[config.mk]
export PLATFORM = ihp-sg13g2
export DESIGN_NAME = uart_frame_parser
export DESIGN_NICKNAME = d
export VERILOG_FILES = /design/src/rtl/uart_frame_parser.sv
export SDC_FILE = /design/constraint.sdc
export NUM_CORES = 1
export LEC_CHECK = 0
export BUFFER_PORTS_ARGS = -buffer_cell sg13g2_buf_2
export CAP_MARGIN = 30
export CORE_MARGIN = 20
export CORE_UTILIZATION = 35
export DETAILED_ROUTE_END_ITERATION = 16
export GPL_TIMING_DRIVEN = 0
export SYNTH_ARGS = -nofsm -noshare
export SYNTH_HDL_FRONTEND = slang
export SYNTH_SLANG_ARGS = --single-unit
export TNS_END_PERCENT = 20
[constraint.sdc]
create_clock -name clk -period 4.11 [get_ports clk]
set_input_delay 0.411 -clock clk [delete_from_list [all_inputs] [get_ports clk]]
set_output_delay 0.411 -clock clk [all_outputs]
set_load 0.03 [all_outputs]
[src/rtl/uart_frame_parser.sv]
// rtl/uart_frame_parser.sv - UART receive-side framer: header sync, cut-through payload, checksum result
module uart_frame_parser #(
  parameter int         CLK_FREQ_MHZ = 100,
  parameter int         TIMEOUT_US   = 1000,
  parameter logic [7:0] HEAD0        = 8'h55,
  parameter logic [7:0] HEAD1        = 8'hAA,
  parameter int         MAX_LEN      = 64
) (
  input  logic       clk,
  input  logic       rstn,
  input  logic [7:0] uart_rdata,
  input  logic       uart_rdata_valid,
  input  logic       uart_rdata_error,
  output logic [7:0] payload_data,
  output logic       payload_valid,
  output logic       payload_last,
  output logic       frame_done,
  output logic       frame_ok,
  output logic [1:0] err_code
);

  localparam int               TIMEOUT_CYC = CLK_FREQ_MHZ * TIMEOUT_US;
  localparam int               GAP_W       = $clog2(TIMEOUT_CYC + 1);
  localparam logic [GAP_W-1:0] GAP_EXPIRE  = GAP_W'(TIMEOUT_CYC - 1);
  localparam logic [GAP_W-1:0] GAP_ONE     = GAP_W'(1);
  localparam logic [7:0]       MAX_LEN_B   = 8'(MAX_LEN);

  localparam logic [1:0] ERR_OK   = 2'd0;
  localparam logic [1:0] ERR_CHK  = 2'd1;
  localparam logic [1:0] ERR_LEN  = 2'd2;
  localparam logic [1:0] ERR_LINE = 2'd3;

  typedef enum logic [2:0] {
    S_IDLE,
    S_HEAD,
    S_LEN,
    S_DATA,
    S_CHK
  } state_t;

  state_t           state_q, state_d;
  logic [7:0]       len_q, len_d;
  logic [7:0]       cnt_q, cnt_d;
  logic [7:0]       sum_q, sum_d;
  logic [GAP_W-1:0] gap_q, gap_d;
  logic [7:0]       payload_data_q, payload_data_d;
  logic             payload_valid_q, payload_valid_d;
  logic             payload_last_q, payload_last_d;
  logic             frame_done_q, frame_done_d;
  logic             frame_ok_q, frame_ok_d;
  logic [1:0]       err_code_q, err_code_d;

  // State, counters and registered outputs; reset aborts any frame silently
  always_ff @(posedge clk) begin
    if (!rstn) begin
      state_q         <= S_IDLE;
      len_q           <= '0;
      cnt_q           <= '0;
      sum_q           <= '0;
      gap_q           <= '0;
      payload_data_q  <= '0;
      payload_valid_q <= 1'b0;
      payload_last_q  <= 1'b0;
      frame_done_q    <= 1'b0;
      frame_ok_q      <= 1'b0;
      err_code_q      <= ERR_OK;
    end else begin
      state_q         <= state_d;
      len_q           <= len_d;
      cnt_q           <= cnt_d;
      sum_q           <= sum_d;
      gap_q           <= gap_d;
      payload_data_q  <= payload_data_d;
      payload_valid_q <= payload_valid_d;
      payload_last_q  <= payload_last_d;
      frame_done_q    <= frame_done_d;
      frame_ok_q      <= frame_ok_d;
      err_code_q      <= err_code_d;
    end
  end

  // Next state and outputs: bytes advance the parser, otherwise only the inter-byte timeout can act
  always_comb begin
    state_d         = state_q;
    len_d           = len_q;
    cnt_d           = cnt_q;
    sum_d           = sum_q;
    payload_data_d  = payload_data_q;
    payload_valid_d = 1'b0;
    payload_last_d  = 1'b0;
    frame_done_d    = 1'b0;
    frame_ok_d      = 1'b0;
    err_code_d      = ERR_OK;

    if (state_q == S_IDLE || uart_rdata_valid) begin
      gap_d = '0;
    end else begin
      gap_d = gap_q + GAP_ONE;
    end

    if (uart_rdata_valid) begin
      case (state_q)
        S_IDLE: begin
          // error bytes never open a frame, even if they look like HEAD0
          if (!uart_rdata_error && uart_rdata == HEAD0) begin
            state_d = S_HEAD;
          end
        end
        S_HEAD: begin
          if (uart_rdata_error) begin
            state_d = S_IDLE;
          end else if (uart_rdata == HEAD1) begin
            state_d = S_LEN;
          end else if (uart_rdata == HEAD0) begin
            state_d = S_HEAD;
          end else begin
            state_d = S_IDLE;
          end
        end
        S_LEN: begin
          if (uart_rdata_error) begin
            state_d      = S_IDLE;
            frame_done_d = 1'b1;
            err_code_d   = ERR_LINE;
          end else if (uart_rdata == 8'd0 || uart_rdata > MAX_LEN_B) begin
            state_d      = S_IDLE;
            frame_done_d = 1'b1;
            err_code_d   = ERR_LEN;
          end else begin
            len_d   = uart_rdata;
            cnt_d   = 8'd0;
            sum_d   = uart_rdata;
            state_d = S_DATA;
          end
        end
        S_DATA: begin
          if (uart_rdata_error) begin
            state_d      = S_IDLE;
            frame_done_d = 1'b1;
            err_code_d   = ERR_LINE;
          end else begin
            payload_data_d  = uart_rdata;
            payload_valid_d = 1'b1;
            sum_d           = sum_q + uart_rdata;
            cnt_d           = cnt_q + 8'd1;
            if (cnt_q == len_q - 8'd1) begin
              payload_last_d = 1'b1;
              state_d        = S_CHK;
            end
          end
        end
        S_CHK: begin
          state_d      = S_IDLE;
          frame_done_d = 1'b1;
          if (uart_rdata_error) begin
            err_code_d = ERR_LINE;
          end else if (uart_rdata == sum_q) begin
            frame_ok_d = 1'b1;
            err_code_d = ERR_OK;
          end else begin
            err_code_d = ERR_CHK;
          end
        end
        default: state_d = S_IDLE;
      endcase
    end else if (state_q != S_IDLE && gap_q == GAP_EXPIRE) begin
      // a stalled header is just noise; a stalled frame body must be reported
      state_d = S_IDLE;
      gap_d   = '0;
      if (state_q != S_HEAD) begin
        frame_done_d = 1'b1;
        err_code_d   = ERR_LINE;
      end
    end
  end

  assign payload_data  = payload_data_q;
  assign payload_valid = payload_valid_q;
  assign payload_last  = payload_last_q;
  assign frame_done    = frame_done_q;
  assign frame_ok      = frame_ok_q;
  assign err_code      = err_code_q;

endmodule

==> impl_metrics.py, run 1 <==
metrics = {
    "run_status": {
        "status": "finished with violations",
        "violations": "fanout limit",
    },
    "critical_path": {
        "reg2reg_depth": 7,
        "worstReg2RegStart": "state_q[1]",
        "crit_required_ns": 4.31,
        "crit_chain": "buf_2, buf_1, nor3_2, a21oi_1, or3_1, nor3_2, buf_4, buf_1, a22oi_1, a21oi_1",
        "slowest_stage": "nor3_2",
        "rrSetupSlack_ns": 2.48,
        "cp-start-kind": "primary input",
        "critical_path_buf_inv_count": 4,
        "slowest_delay_ns": 0.28,
        "crit_type": "in2reg",
        "endpoint_kind": "register",
        "crit_fanout": 8,
        "worstPathArrival_ns": 1.94,
        "r2r-end": "payload_data[4]",
        "crit_family": "buffers and inverters",
    },
    "clock_network": {
        "insertion_delay_ns": 0.33,
        "h-tree-depth": 4,
        "root_buffer": "buf_4",
        "clk_path_buf_depth": 2,
        "hold_buffers": 0,
        "cts_setup_buffers": 0,
        "clkSlewWorstSetupHoldPaths_ns": 0.03,
        "cts.repair.resized": 0,
        "cts.sinks": 58,
        "cts_buffers": 17,
        "cts_tree": "built",
    },
    "floorplan": {
        "die_area_um2": 29360,
        "rows": 34,
        "die_h_um": 171.4,
        "initial_core_util_pct": 35.85,
        "die_w_um": 171.4,
        "ios": 26,
        "nWellTaps": 0,
        "core_um2": 16840,
    },
    "synth": {
        "synth_flop_cell": "dfrbpq_1",
        "synthTopCellsByArea": "dfrbpq_1 47%, nor2_1 5.8%, nand2_1 5.3%",
        "yosysUniqueCellTypes": 33,
        "yosys-top-cells-count": "58 x dfrbpq_1, 48 x nor2_1, 44 x nand2_1",
        "ys_seq_elements": 58,
        "synth_top_cell_by_area": "dfrbpq_1",
        "synth_top_area_share_pct": 47.06,
        "yosysWarnings": 1,
        "synth_seq_area_share_pct": 47.06,
        "netlist_instances": 387,
        "avgSynthCellArea_um2": 15.60,
        "yosysMostFrequentCell": "dfrbpq_1",
        "syn_area_um2": 6038,
    },
    "hold_path": {
        "holdPathStages": 3,
        "hold_path_class": "in2reg",
        "whs_endpoint": "len_q[5]",
        "hp-start": "uart_rdata[5]",
    },
    "sta": {
        "drv_fanout": 1,
        "tightest_slew_ns": 0.3716,
        "finalClockSkew_ns": 0.006844,
        "rsz0062_at_grt": "no",
        "tns_ns": 0,
        "post-route-period-util_pct": 42.48,
        "period_minus_slack_ns": 1.746,
        "hold_viol": 0,
        "slew_viol_final": 0,
        "setup_viol": 0,
        "max_freq_mhz": 572.7,
        "hold_slack_ns": 0.2802,
        "slew_headroom_pct": 85.18,
    },
    "global_routing": {
        "antenna_found_initial": 0,
        "grt_pass1_vias": 2871,
        "track_usage_pct": 5.537,
        "overflow": 0,
        "grt_pass1_wl_um": 18050,
        "grt_max_degree": 17,
    },
    "route": {
        "drcViolationCount": 0,
        "via_per_inst": 5.779,
        "dr.pass1.iters": 4,
        "drt.antenna.violating_nets": 0,
        "drtIter0Drc": 155,
        "vias": 2901,
        "drt-metal2-wl_um": 6360,
        "wl_metal4_um": 495,
        "wl_metal3_um": 4521,
        "wl_per_cell_um": 22.67,
        "wl_um": 11380,
    },
    "layout": {
        "fill_cells": 1068,
        "stdcell_count": 502,
        "area_delta_synth_final_pct": 18.66,
        "drive_above_1_share_pct": 10.36,
        "num-nets-final": 510,
        "final_area_um2": 7165,
        "diodes": 0,
    },
    "pwr": {
        "vdd_drop_max_uv": 1705,
        "power_density_nw_per_um2": 176.6,
        "power_leakage_nw": 627.7,
        "finalPower_mw": 1.265,
    },
    "placed_design": {
        "dpl.cell_count": 479,
        "dp_hpwl_um": 9029,
        "gp_congestion": 0.4729,
        "numPortBuffers": 19,
        "placed_cell_area_um2": 6741,
    },
    "job": {
        "drv_cap": 0,
    },
}
[registers in the layout (all words and copies together) (netlist names)]
signal,cells
err_code,2
payload_last,1
payload_valid,1
payload_data,8
frame_ok,1
frame_done,1
state_q,3
gap_q,17
sum_q,8
len_q,8
cnt_q,8
[worst register-to-register path, stage delays in order, from the launching register on]
cell and delay (ns):
dfrbpq_1 0.23, nor2b_1 0.22, nand2_1 0.17, nor2_1 0.25, buf_2 0.16, buf_1 0.21, mux2_1 0.21, and2_1 0.07
[logic make-up (layout without fill, tap and decap cells)]
logic type / after synthesis / count (layout) / share of synthesized area (%)
AO/OA/AOI/OAI: 68 / 68 / 10.90
XOR/XNOR: 38 / 38 / 9.135
buffers and inverters: 33 / 91 / 4.117
flip-flops: 58 / 58 / 47.06
multiplexers: 7 / 7 / 2.103
other: 1 / 58 / 0.1202
AND/OR/NAND/NOR: 182 / 182 / 26.56
[worst max path at each step]
| stage | start | endpoint | cells after the start |
|---|---|---|---|
| floorplan | uart_rdata[1] | sum_q[4] | 8 |
| global placement | uart_rdata[3] | sum_q[6] | 8 |
| detailed placement | uart_rdata[3] | sum_q[6] | 10 |
| CTS | uart_rdata[3] | sum_q[6] | 10 |
| global route | uart_rdata[3] | sum_q[6] | 10 |
| finish | uart_rdata[3] | sum_q[6] | 10 |
[layer usage]
layer | GRT usage (%) | share of wire [%]
Metal2 | 14.87 | 56
Metal3 | 7.989 | 40
Metal4 | 0.1259 | 4.4
Metal5 | 0 | 0
[cell type report]
type                            count  area, µm²  share of cell area, %
Clock inverter                      6      32.66                 0.4558
Multi-Input combinational cell    295       2941                  41.05
Timing Repair Buffer               35      288.5                  4.026
Clock buffer                       17      391.9                  5.470
Buffer                             17      161.5                  2.254
Inverter                           16      87.09                  1.215
Tie cell                           58      420.9                  5.875
Sequential cell                    58       2841                  39.66
[through the flow]
| stage | util [%] | setup slack, ns |
|---|---|---|
| 3_5_place_dp | 40.02 | 2.032 |
| 2_1_floorplan | - | 2.629 |
| 3_3_place_gp | 39.33 | 2.354 |
| 5_1_grt | 42.54 | 2.306 |
| 4_1_cts | 42.54 | 2.378 |
| 6_report | 42.54 | 2.364 |
[cells in the final DEF, fill, tap and decap left out, types with 2 or more instances in the layout]
cell	count
nand2_1	44
nor2b_1	6
or3_1	5
nand4_1	12
xnor2_1	22
xor2_1	16
dfrbpq_1	58
nor3_1	12
buf_1	24
a221oi_1	3
nor3_2	3
mux2_1	7
tiehi	58
inv_1	22
and3_1	4
nor2_1	48
o21ai_1	24
buf_4	5
buf_8	16
nand3_1	17
nor4_1	4
a22oi_1	9
or2_1	2
and2_1	14
a21oi_1	30
nand2b_1	2
buf_2	24
and4_1	5
[power by group]
group,internal (mW),switching [mW]
Combinational,0.0102,0.0270
Clock,0.297,0.167
Sequential,0.763,0.00000473
Total,1.07,0.194
Note: power is estimated with default switching activity, not from simulation.
==> run 2: changes to the inputs <==
--- a/config.mk
+++ b/config.mk
@@ -5,6 +5,7 @@
 export SDC_FILE = /design/constraint.sdc
 export NUM_CORES = 1
 export LEC_CHECK = 0
+export ABC_AREA = 1
 export BUFFER_PORTS_ARGS = -buffer_cell sg13g2_buf_2
 export CAP_MARGIN = 30
 export CORE_MARGIN = 20
==> constraint.sdc (replaced) <==
create_clock -name clk -period 1.62 [get_ports clk]
set_input_delay 0.162 -clock clk [delete_from_list [all_inputs] [get_ports clk]]
set_output_delay 0.162 -clock clk [all_outputs]
set_load 0.03 [all_outputs]
==> impl_metrics.py, run 2 <==
metrics = {
    "floorplan": {
        "ios": 26,
        "rows": 32,
        "initial_core_util_pct": 36.65,
        "nWellTaps": 0,
        "die_w_um": 166.2,
        "core_um2": 15210,
        "die_h_um": 166.2,
        "die_area_um2": 27630,
    },
    "sta": {
        "finalWorstSetupSlack_ns": 0.07888,
        "slew_viol_final": 0,
        "post-route-period-util_pct": 95.13,
        "hold_viol": 0,
        "finalClockSkew_ns": 0.003456,
        "tns_ns": 0,
        "max_freq_mhz": 648.9,
        "tightest_slew_ns": 0.2924,
        "slew_headroom_pct": 88.34,
        "drv_fanout": 1,
        "rsz0062_at_grt": "yes",
        "setup_viol": 0,
        "period_minus_slack_ns": 1.541,
    },
    "placed_design": {
        "placed_cell_area_um2": 6280,
        "gp_congestion": 0.4864,
        "dp_hpwl_um": 7793,
        "pre_cts_slack_ns": -0.2193,
        "numPortBuffers": 24,
    },
    "route": {
        "drtIter0Drc": 144,
        "wl_metal3_um": 4174,
        "drt.antenna.violating_nets": 0,
        "wl_metal4_um": 416,
        "drt-metal2-wl_um": 5348,
        "wl_per_cell_um": 19.96,
        "wl_um": 9939,
        "drcViolationCount": 0,
        "vias": 2713,
        "via_per_inst": 5.448,
        "dr.pass1.iters": 7,
    },
    "pwr": {
        "power_density_nw_per_um2": 478.4,
        "finalPower_mw": 3.242,
        "vdd_drop_max_uv": 9842,
        "power_leakage_nw": 549.0,
    },
    "layout": {
        "largest_reg_flops": 17,
        "final_area_um2": 6777,
        "drive_above_1_share_pct": 12.45,
        "num-nets-final": 506,
        "area_delta_synth_final_pct": 21.54,
        "layout_common_cells": "58 x tiehi, 56 x dfrbpq_1, 55 x inv_1",
        "largest_register": "gap_q",
        "diodes": 0,
        "final_common_cell": "tiehi",
    },
    "synth": {
        "ys_seq_elements": 58,
        "synth_seq_area_share_pct": 50.96,
        "yosysWarnings": 1,
        "yosysUniqueCellTypes": 25,
        "synth_top_area_share_pct": 50.96,
        "synth_top_cell_by_area": "dfrbpq_1",
        "syn_area_um2": 5576,
        "synthTopCellsByArea": "dfrbpq_1 51%, a21oi_1 6.7%, nor3_1 5.9%",
        "avgSynthCellArea_um2": 14.79,
        "netlist_instances": 377,
        "yosysMostFrequentCell": "dfrbpq_1",
        "synth_flop_cell": "dfrbpq_1",
        "yosys-top-cells-count": "58 x dfrbpq_1, 49 x inv_1, 43 x nand2_1",
    },
    "critical_path": {
        "crit_top_cell": "nand2_2",
        "crit_chain": "nand2_2, nor2b_2, nand2_2, nor2b_2, nand2_2, nor2b_2, nand2_2, nor2b_2, nand2_2, nor2b_2, nand2_2, nor2b_2, nand2_2, nor2_2, nand2_2, xnor2_1, nor2_1",
        "slowest_delay_ns": 0.19,
        "crit_fanout": 3,
        "endpoint_kind": "register",
        "cp-start-kind": "register",
        "crit_type": "reg2reg",
        "worstPathArrival_ns": 1.75,
        "crit_required_ns": 1.83,
        "slowest_stage": "dfrbpq_2",
    },
    "clock_network": {
        "cts_tree": "built",
        "insertion_delay_ns": 0.33,
        "h-tree-depth": 4,
        "hold_buffers": 0,
        "cts_buffers": 17,
        "root_buffer": "buf_4",
        "clkSlewWorstSetupHoldPaths_ns": 0.03,
        "cts.sinks": 58,
        "clk_path_buf_depth": 2,
    },
    "global_routing": {
        "track_usage_pct": 5.060,
        "grt_max_degree": 17,
        "grt_pass1_vias": 2707,
        "grt_pass1_wl_um": 16010,
        "overflow": 0,
        "antenna_found_initial": 0,
    },
    "job": {
        "drv_cap": 0,
    },
    "run_status": {
        "status": "finished with violations",
        "violations": "fanout limit",
    },
    "hold_path": {
        "hold_path_class": "in2reg",
    },
}
-- run 2: cell types whose count changed after synthesis, sizes merged, moves of 9 or more --
cell,before,now
and2,15,1
inv,16,49
nor3,15,36
buf,17,8
xnor2,22,8
a21oi,31,41
-- run 2: kinds of logic after synthesis --
family          count (synthesis)  share of synthesized area, %
other cells                     1                        0.1302
xor+xnor                       17                         4.426
compound gates                 76                         12.95
flops                          58                         50.96
buf+inv                        57                         5.825
simple gates                  168                         25.71
-- run 2: path summary, 6_finish.rpt --
check	start	end	slack (ns)	cells past startpoint
setup / recovery	gap_q[0]	gap_q[16]	0.08	17
hold / removal	rstn	len_q[5]	0.02	3
setup reg to reg	gap_q[0]	gap_q[16]	0.08	17
hold reg to reg	gap_q[0]	gap_q[0]	0.27	1
-- run 2: worst max-delay path, delay by kind of cell, from the launching register on --
| kind | cells | cell delay, ns |
|---|---|---|
| XOR/XNOR | 1 | 0.10 |
| flip-flops | 1 | 0.19 |
| AND/OR/NAND/NOR | 16 | 1.14 |
-- run 2: cell type report --
| class | count | area, µm² |
|---|---|---|
| Multi-Input combinational cell | 261 | 2420 |
| Tie cell | 58 | 420.9 |
| Buffer | 8 | 58.06 |
| Sequential cell | 58 | 2845 |
| Clock buffer | 17 | 391.9 |
| Fill cell | 938 | 8435 |
| Inverter | 49 | 266.7 |
| Clock inverter | 6 | 32.66 |
| Timing Repair Buffer | 41 | 341.1 |
-- run 2: where the power goes --
part / switching, mW / total (mW) / internal, mW
combinational: 0.0739 / 0.101 / 0.0271
sequential: 0.00368 / 1.95 / 1.95
clock: 0.438 / 1.19 / 0.754
total: 0.515 / 3.24 / 2.73
-- run 2: per-layer routing --
layer   track usage [%]  vias to the layer above  part of all wire [%]
Metal1                -                     1481                     -
Metal3            8.057                       63                    42
Metal4          0.04854                        0                   4.2
Metal2            12.67                     1169                    54
Metal5                0                        -                     0
-- run 2: timing repair --
| item | CTS | global route |
|---|---|---|
| pin swaps | 0 | 2 |
| resized for setup | 0 | 6 |
| setup buffers | 1 | 6 |
| setup endpoints to repair | 2 | 12 |
-- run 2: per-stage QoR --
| stage | hold WS (ns) | util [%] | instances |
|---|---|---|---|
| finish | 0.01588 | 44.55 | 498 |
| global placement | 0.2683 | 40.80 | 458 |
| detailed placement | 0.2766 | 41.28 | 468 |
| floorplan | 0.2579 | - | 434 |
| global route | 0.007463 | 44.55 | 498 |
| CTS | 0.005369 | 44.12 | 492 |
==> run 3: changes to the inputs <==
--- a/config.mk
+++ b/config.mk
@@ -5,7 +5,6 @@
 export SDC_FILE = /design/constraint.sdc
 export NUM_CORES = 1
 export LEC_CHECK = 0
-export ABC_AREA = 1
 export BUFFER_PORTS_ARGS = -buffer_cell sg13g2_buf_2
 export CAP_MARGIN = 30
 export CORE_MARGIN = 20
==> impl_metrics.py, run 3 (synthesis gave the netlist of run 1 again) <==
metrics = {
    "run_status": {
        "violations": "fanout limit",
        "status": "finished with violations",
    },
    "placed_design": {
        "dpl.cell_count": 479,
        "gp_congestion": 0.4729,
        "numPortBuffers": 19,
        "dp_hpwl_um": 9029,
    },
    "critical_path": {
        "slowest_delay_ns": 0.23,
        "crit_fanout": 8,
        "crit_chain": "nor2b_1, and2_1, nand2_2, buf_1, nor2_1, nand2_1, a21o_1, nand3_1",
        "crit_type": "reg2reg",
        "slowest_stage": "dfrbpq_1",
        "crit_required_ns": 1.83,
        "worstPathArrival_ns": 1.70,
        "cp-start-kind": "register",
        "endpoint_kind": "register",
    },
    "route": {
        "vias": 2902,
        "dr.pass1.iters": 4,
        "wl_um": 11470,
        "drtIter0Drc": 190,
        "drcViolationCount": 0,
        "via_per_inst": 5.747,
        "wl_per_cell_um": 22.72,
        "drt.antenna.violating_nets": 0,
    },
    "layout": {
        "stdcell_count": 505,
        "num-nets-final": 513,
        "drive_above_1_share_pct": 10.69,
        "diodes": 0,
        "largest_register": "gap_q",
        "layout_common_cells": "58 x dfrbpq_1, 58 x tiehi, 47 x nor2_1",
        "fin_util_pct": 42.72,
        "largest_reg_flops": 17,
        "area_delta_synth_final_pct": 19.14,
    },
    "pwr": {
        "power_density_nw_per_um2": 446.4,
        "vdd_drop_max_uv": 4327,
        "power_leakage_nw": 625.8,
    },
    "floorplan": {
        "initial_core_util_pct": 35.85,
        "nWellTaps": 0,
        "core_um2": 16840,
        "ios": 26,
        "rows": 34,
        "die_h_um": 171.4,
        "die_w_um": 171.4,
        "die_area_um2": 29360,
    },
    "sta": {
        "post-route-period-util_pct": 92.16,
        "max_freq_mhz": 669.8,
        "slew_viol_final": 0,
        "rsz0062_at_grt": "no",
        "tightest_slew_ns": 0.3767,
        "finalClockSkew_ns": 0.006967,
        "drv_fanout": 1,
        "slew_headroom_pct": 84.98,
        "setup_viol": 0,
        "period_minus_slack_ns": 1.493,
        "hold_viol": 0,
    },
    "hold_path": {
        "hold_path_class": "in2reg",
    },
    "global_routing": {
        "overflow": 0,
        "grt_max_degree": 17,
        "antenna_found_initial": 0,
        "track_usage_pct": 5.537,
        "grt_pass1_vias": 2871,
        "grt_pass1_wl_um": 18050,
    },
    "job": {
        "drv_cap": 0,
    },
    "clock_network": {
        "hold_buffers": 0,
        "h-tree-depth": 4,
        "insertion_delay_ns": 0.33,
        "root_buffer": "buf_4",
        "clk_path_buf_depth": 2,
        "cts_buffers": 17,
        "clkSlewWorstSetupHoldPaths_ns": 0.03,
        "cts_tree": "built",
        "cts.sinks": 58,
    },
}
[run 3: cell count changes in the layout (fill, tap and decap cells not counted), sizes merged, moves of 7 or more]
| cell | delta |
|---|---|
| nor2 | +7 |
| inv | -33 |
| and2 | +14 |
| nand4 | +8 |
| xor2 | +7 |
| mux2 | +7 |
| a21oi | -10 |
| xnor2 | +14 |
| nor3 | -21 |
[run 3: path summary, 6_finish.rpt]
path | cells past startpoint | endpoint | slack, ns | start
worst max-delay path | 8 | sum_q[7] | 0.13 | state_q[1]
worst max register to register | 8 | sum_q[7] | 0.13 | state_q[1]
worst min register to register | 1 | len_q[7] | 0.28 | len_q[7]
worst min-delay path | 3 | len_q[5] | 0.03 | uart_rdata[5]
[run 3: final cells by class]
class	count	area, µm²
fillers	1067	9647
multi-input cells	295	2948
flip-flops and latches	58	2841
tie cells	58	420.9
clock buffers	17	391.9
repair buffers	38	310.3
plain buffers	17	161.5
inverters	16	87.09
clock inverters	6	32.66
[run 3: through the flow]
| step | hold WS, ns | cell area [µm²] | setup slack [ns] | power (mW) | setup TNS, ns |
|---|---|---|---|---|---|
| after floorplan | 0.2671 | 6452 | 0.3255 | 2.016 | 0 |
| after global placement | 0.2807 | 6624 | 0.1134 | 2.040 | 0 |
| after detailed placement | 0.2795 | 6741 | -0.2087 | 2.048 | -1.527 |
| after CTS | 0.02049 | 7169 | -0.01283 | 3.232 | -0.01283 |
| after global routing | 0.01140 | 7194 | 0.003518 | 3.307 | 0 |
| final | 0.03205 | 7194 | 0.1269 | 3.211 | 0 |
[run 3: layer usage]
layer	up-vias	track usage [%]	wire length, µm
Metal1	1544	-	-
Metal2	1294	14.87	6543
Metal3	64	7.989	4503
Metal4	0	0.1259	426
Metal5	-	0	0
[run 3: repair_timing]
action                     CTS  global route
setup endpoints to repair    2            12
pin swaps                    0             3
resized for setup            1             1
setup buffers                0             3
[run 3: worst max-delay path: cells and delay by family (launching register included)]
family	cells	cell delay, ns
simple gates	6	0.85
flops	1	0.23
buf+inv	1	0.18
compound gates	1	0.12
[run 3: power breakdown]
group | internal (mW) | total (mW) | switching [mW]
registers | 1.94 | 1.94 | 0.0000120
clock network | 0.753 | 1.18 | 0.426
logic | 0.0258 | 0.0949 | 0.0691
